## config.mk

```make
export PLATFORM = ihp-sg13g2
export DESIGN_NAME = cpu_ctrl_fsm
export DESIGN_NICKNAME = d
export VERILOG_FILES = /design/src/rtl/cpu_ctrl_pkg.sv /design/src/rtl/cpu_ctrl_state_reg.sv /design/src/rtl/cpu_ctrl_fsm.sv
export SDC_FILE = /design/constraint.sdc
export NUM_CORES = 1
export LEC_CHECK = 0
export ABC_AREA = 1
export BUFFER_PORTS_ARGS = -buffer_cell sg13g2_buf_2
export CAP_MARGIN = 20
export CORE_AREA = 18 18 81 84
export DETAILED_ROUTE_END_ITERATION = 7
export DIE_AREA = 0 0 99 102
export SLEW_MARGIN = 0
export SYNTH_ARGS = -nofsm -noshare
export SYNTH_HDL_FRONTEND = slang
export SYNTH_HIERARCHICAL = 1
export SYNTH_SLANG_ARGS = --single-unit
```

## constraint.sdc

```tcl
create_clock -name clk -period 1.05 [get_ports clk]
set_input_delay 0.1575 -clock clk [delete_from_list [all_inputs] [get_ports clk]]
set_output_delay 0.1575 -clock clk [all_outputs]
set_load 0.005 [all_outputs]
```

## src/rtl/cpu_ctrl_pkg.sv

```systemverilog
// Shared encodings for the multi-cycle datapath controller: state codes,
// instruction opcode/op fields and one-hot select bit positions.
package cpu_ctrl_pkg;

  localparam int unsigned STATE_BITS = 4;

  typedef enum logic [STATE_BITS-1:0] {
    S_WAIT      = 4'd0,
    S_DECODE    = 4'd1,
    S_GET_A     = 4'd2,
    S_GET_B     = 4'd3,
    S_ALU       = 4'd4,
    S_ALU_B     = 4'd5,
    S_CMP       = 4'd6,
    S_WRITE_C   = 4'd7,
    S_WRITE_IMM = 4'd8,
    S_ILLEGAL   = 4'd9,
    S_HALT      = 4'd10
  } state_t;

  // opcode field
  localparam logic [2:0] OPC_ALU  = 3'b101;
  localparam logic [2:0] OPC_MOV  = 3'b110;
  localparam logic [2:0] OPC_HALT = 3'b111;

  // op field for OPC_ALU
  localparam logic [1:0] OP_ADD = 2'b00;
  localparam logic [1:0] OP_CMP = 2'b01;
  localparam logic [1:0] OP_AND = 2'b10;
  localparam logic [1:0] OP_MVN = 2'b11;

  // op field for OPC_MOV
  localparam logic [1:0] OP_MOV_REG = 2'b00;
  localparam logic [1:0] OP_MOV_IMM = 2'b10;

  // one-hot bit positions of nsel
  localparam int unsigned NSEL_RM = 0;
  localparam int unsigned NSEL_RD = 1;
  localparam int unsigned NSEL_RN = 2;

  // one-hot bit positions of vsel
  localparam int unsigned VSEL_C     = 0;
  localparam int unsigned VSEL_PC    = 1;
  localparam int unsigned VSEL_IMM   = 2;
  localparam int unsigned VSEL_MDATA = 3;

endpackage

```

## src/rtl/cpu_ctrl_state_reg.sv

```systemverilog
// State register for cpu_ctrl_fsm; asynchronous active-high reset to WAIT.
module cpu_ctrl_state_reg
  import cpu_ctrl_pkg::*;
#(
  parameter int unsigned STATE_W = 4
) (
  input  logic               clk,
  input  logic               reset,
  input  logic [STATE_W-1:0] d,
  output logic [STATE_W-1:0] q
);

  // Hold the current state; reset drops straight back to WAIT.
  always_ff @(posedge clk or posedge reset) begin
    if (reset) q <= STATE_W'(S_WAIT);
    else       q <= d;
  end

endmodule

```

## src/rtl/cpu_ctrl_fsm.sv

```systemverilog
// Moore controller for the multi-cycle datapath (MOV imm/reg, ADD, CMP,
// AND, MVN). Optional macro CPU_CTRL_HALT_EN: opcode 111 enters a HALT
// state that holds until reset; otherwise opcode 111 is reported illegal.
module cpu_ctrl_fsm
  import cpu_ctrl_pkg::*;
#(
  parameter int unsigned VSEL_W     = 4,
  parameter int unsigned NSEL_W     = 3,
  parameter bit          START_EDGE = 1'b0,
  parameter int unsigned STATE_W    = 4
) (
  input  logic               clk,
  input  logic               reset,
  input  logic               s,
  input  logic [2:0]         opcode,
  input  logic [1:0]         op,
  output logic               w,
  output logic [NSEL_W-1:0]  nsel,
  output logic [VSEL_W-1:0]  vsel,
  output logic               write,
  output logic               loada,
  output logic               loadb,
  output logic               asel,
  output logic               bsel,
  output logic               loadc,
  output logic               loads,
  output logic               illegal,
  output logic [STATE_W-1:0] state_dbg
);

  localparam logic [STATE_W-1:0] ST_WAIT      = STATE_W'(S_WAIT);
  localparam logic [STATE_W-1:0] ST_DECODE    = STATE_W'(S_DECODE);
  localparam logic [STATE_W-1:0] ST_GET_A     = STATE_W'(S_GET_A);
  localparam logic [STATE_W-1:0] ST_GET_B     = STATE_W'(S_GET_B);
  localparam logic [STATE_W-1:0] ST_ALU       = STATE_W'(S_ALU);
  localparam logic [STATE_W-1:0] ST_ALU_B     = STATE_W'(S_ALU_B);
  localparam logic [STATE_W-1:0] ST_CMP       = STATE_W'(S_CMP);
  localparam logic [STATE_W-1:0] ST_WRITE_C   = STATE_W'(S_WRITE_C);
  localparam logic [STATE_W-1:0] ST_WRITE_IMM = STATE_W'(S_WRITE_IMM);
  localparam logic [STATE_W-1:0] ST_ILLEGAL   = STATE_W'(S_ILLEGAL);
  localparam logic [STATE_W-1:0] ST_HALT      = STATE_W'(S_HALT);

  logic [STATE_W-1:0] state;
  logic [STATE_W-1:0] state_next;
  logic               s_prev;
  logic               start;

  cpu_ctrl_state_reg #(
    .STATE_W(STATE_W)
  ) u_state_reg (
    .clk   (clk),
    .reset (reset),
    .d     (state_next),
    .q     (state)
  );

  // Start-request history; reset counts as "s seen high" so edge mode
  // needs s to drop before the first start.
  always_ff @(posedge clk or posedge reset) begin
    if (reset) s_prev <= 1'b1;
    else       s_prev <= s;
  end

  assign start     = START_EDGE ? (s & ~s_prev) : s;
  assign state_dbg = state;

  // Next-state sequencing; opcode/op are held stable by the decoder for
  // the whole instruction, so later states re-read them instead of latching.
  always_comb begin
    state_next = ST_WAIT;
    case (state)
      ST_WAIT:   state_next = start ? ST_DECODE : ST_WAIT;
      ST_DECODE: begin
        if (opcode == OPC_MOV && op == OP_MOV_IMM)      state_next = ST_WRITE_IMM;
        else if (opcode == OPC_MOV && op == OP_MOV_REG) state_next = ST_GET_B;
        else if (opcode == OPC_ALU)                     state_next = (op == OP_MVN) ? ST_GET_B : ST_GET_A;
`ifdef CPU_CTRL_HALT_EN
        else if (opcode == OPC_HALT)                    state_next = ST_HALT;
`else
        else if (opcode == OPC_HALT)                    state_next = ST_ILLEGAL;
`endif
        else                                            state_next = ST_ILLEGAL;
      end
      ST_GET_A:  state_next = ST_GET_B;
      ST_GET_B: begin
        if (opcode == OPC_ALU && (op == OP_ADD || op == OP_AND)) state_next = ST_ALU;
        else if (opcode == OPC_ALU && op == OP_CMP)              state_next = ST_CMP;
        else                                                     state_next = ST_ALU_B;
      end
      ST_ALU:       state_next = ST_WRITE_C;
      ST_ALU_B:     state_next = ST_WRITE_C;
      ST_CMP:       state_next = ST_WAIT;
      ST_WRITE_C:   state_next = ST_WAIT;
      ST_WRITE_IMM: state_next = ST_WAIT;
      ST_ILLEGAL:   state_next = ST_WAIT;
`ifdef CPU_CTRL_HALT_EN
      ST_HALT:      state_next = ST_HALT;
`else
      ST_HALT:      state_next = ST_WAIT;
`endif
      default:      state_next = ST_WAIT;
    endcase
  end

  // Moore output decode; anything not named for a state stays 0.
  always_comb begin
    w       = 1'b0;
    nsel    = '0;
    vsel    = '0;
    write   = 1'b0;
    loada   = 1'b0;
    loadb   = 1'b0;
    asel    = 1'b0;
    bsel    = 1'b0;
    loadc   = 1'b0;
    loads   = 1'b0;
    illegal = 1'b0;
    case (state)
      ST_WAIT:  w = 1'b1;
      ST_GET_A: begin
        nsel[NSEL_RN] = 1'b1;
        loada         = 1'b1;
      end
      ST_GET_B: begin
        nsel[NSEL_RM] = 1'b1;
        loadb         = 1'b1;
      end
      ST_ALU:   loadc = 1'b1;
      ST_ALU_B: begin
        asel  = 1'b1;
        loadc = 1'b1;
      end
      ST_CMP:   loads = 1'b1;
      ST_WRITE_C: begin
        vsel[VSEL_C]  = 1'b1;
        nsel[NSEL_RD] = 1'b1;
        write         = 1'b1;
      end
      ST_WRITE_IMM: begin
        vsel[VSEL_IMM] = 1'b1;
        nsel[NSEL_RN]  = 1'b1;
        write          = 1'b1;
      end
      ST_ILLEGAL: illegal = 1'b1;
      default: ;
    endcase
  end

endmodule

```

==> run summary <==
First-pass GRT wire length: 2580 µm
Die footprint: 10100 µm²
Max VDD drop: 6.99 mV
Leak: 0.195 µW
IO Count: 28
Commonest non-fill, non-tap cell in the layout: buf_2
#FFs+latches synth: 4
Clk sink count: 4
Total negative slack: 0 ps
Clock root buffer master: buf_2
CTS tree: built
Post-Place Cell Area: 882 µm²
Multi-input logic area: 356 µm²
CP Capture Type: output port
Gpl congestion: 0.532
Tmin final: 925 ps
Commonest cells after routing, fill and taps aside: buf_2 (27), nand2_1 (10), inv_1 (6), nand2_2 (6), nor2_1 (4)
Largest register FFs: 4
Crit Path Max Fanout: 6
Finished Cell Area: 916 µm²
Hold Buf Count CTS: 0
Max-fanout violation count: 0
Routed WL: 1680 µm
Share of post-route cells with drive strength above 1: 55.4%
Post-detailed-route wirelength per cell: 20.3 µm
Placeable Area: 4010 µm²
Initial Utilization: 17.1%
Status: finished, final reports clean
Via density: 4.73
First-pass DRT Iterations: 4
Chip Height: 102 µm
Final Max Slew Viols: 0
Max Freq: 1.08 GHz
Die Wd: 99 µm
Num rows: 17
Post-Syn Area: 686 µm²
Seq/Total Area, Yosys: 28.6%
Vias in the first global route: 420
Syn Area/Cell: 11.6 µm²
Gr ovfl total: 0
Netlist cell types: 22
Worst Hold Class: in -> async
Starting DRT DRC Count: 8
CP arrival: 770 ps
Clock transition at the registers of the reported paths: 30 ps
Ratio of final minimum period to clock period: 88.1%
DR DRC count: 0
Top reg by flops: u_state_reg/q
Slew @ Worst Pin: 187 ps
Hpwl dp: 1490 µm
Max cap viols: 0
Register area: 200 µm²
Initial antenna violation count: 0
Worst r2r src: u_state_reg/q[2]
Worst-skew pair later-pin latency: 130 ps
Filler Cells Inserted: 303
Worst slew margin: 92.5%
Setup-failing EPs final: 0
Port Buffers: 24
Total Routing Usage GR: 2.36%
Final hold viol count: 0
Worst EP required: 890 ps
Critical path launch point type: register
# diodes: 0
Clock buffer count from CTS: 3
Max Buffers Root-to-Sink: 2
YS warnings: 4
Area Overhead vs Synth: 33.6%
Via count: 393
Pwr Density: 1150 nW/µm²
RR Endpoint: u_state_reg/q[0]
Antenna-violating nets left: 0
Top Registers: u_state_reg/q (4)
Tap Count: 0
Postcts setup bufs: 0
RSZ-0062 raised after global routing: false
Reg2Reg Depth: 5
Path type of the worst setup path: reg -> out
Reg-to-reg slack, setup: 290 ps
Layout Skew: 1.68 ps
H-tree depth: 1
Cell count after synthesis: 59
Largest net degree at the start of global routing: 9
Nets: 93
[kinds of logic after synthesis]
family	after synthesis	share of synthesized area (%)
AND/OR/NAND/NOR	35	47.4
buffers and inverters	17	19.0
flip-flops	4	28.6
AO/OA/AOI/OAI	2	3.97
other	1	1.06
[critical path, stage by stage, from the launching register on]
cell and delay, ps:
dfrbpq_1 260, nand2_1 130, nor2_2 90, nand2b_1 80, buf_2 70
[per-layer routing]
layer | global-route usage, % | wire (µm) | vias up
Metal1 | - | - | 225
Metal2 | 5.36 | 827 | 168
Metal3 | 4.16 | 855 | 0
Metal4 | 0 | 0 | 0
Metal5 | 0 | 0 | -
[worst max-delay path by stage]
stage,from,end,cells after the start,slack [ps]
2_1_floorplan,u_state_reg/q[0],nsel[0],4,290
3_3_place_gp,u_state_reg/q[0],nsel[0],4,250
3_5_place_dp,u_state_reg/q[0],loadb,4,220
4_1_cts,u_state_reg/q[0],loadb,4,70
5_1_grt,u_state_reg/q[2],write,4,8
6_report,u_state_reg/q[2],write,4,120
[power by group]
part	switching, µW	total, µW	internal [µW]
Sequential	88.8	415	326
Combinational	286	546	260
Clock	34.1	89.9	55.6
[synthesized netlist by cell type, drive strengths merged]
| master | count | area, µm² |
|---|---|---|
| a21o | 1 | 12.7 |
| a21oi | 1 | 14.5 |
| buf | 5 | 36.3 |
| dfrbpq | 4 | 196 |
| inv | 12 | 94.3 |
| nand2 | 16 | 138 |
| nand2b | 1 | 9.07 |
| nand3 | 3 | 27.2 |
| nand3b | 1 | 12.7 |
| nand4 | 1 | 10.9 |
| nor2 | 6 | 47.2 |
| nor2b | 1 | 9.07 |
| nor3 | 3 | 27.2 |
| nor4 | 2 | 32.7 |
| or2 | 1 | 10.9 |
| tielo | 1 | 7.26 |
[what timing repair did]
| action | in CTS | in global routing |
|---|---|---|
| endpoints found under the setup margin | 0 | 3 |
| endpoints found under the hold margin | 0 | 0 |
| gates resized for setup | 0 | 3 |
[final cells by class]
cell class,count,share of cell area (%)
Clock buffer,3,2.97
Timing Repair Buffer,24,23.8
Sequential cell,4,21.8
Multi-Input combinational cell,37,38.8
Inverter,12,10.3
Tie cell,3,2.38
[through the flow]
step | setup slack (ps) | hold slack, ps | std cells | total power, µW | utilization, %
global placement | 246 | 387 | 80 | 950 | 22.0
detailed placement | 220 | 387 | 80 | 962 | 22.0
CTS | 68.6 | 247 | 83 | 1060 | 22.7
floorplan | 292 | 308 | 61 | 723 | -
finish | 125 | 250 | 83 | 1050 | 22.9
global route | 7.76 | 243 | 83 | 1150 | 22.9
Note: power is estimated with default switching activity, not from simulation.
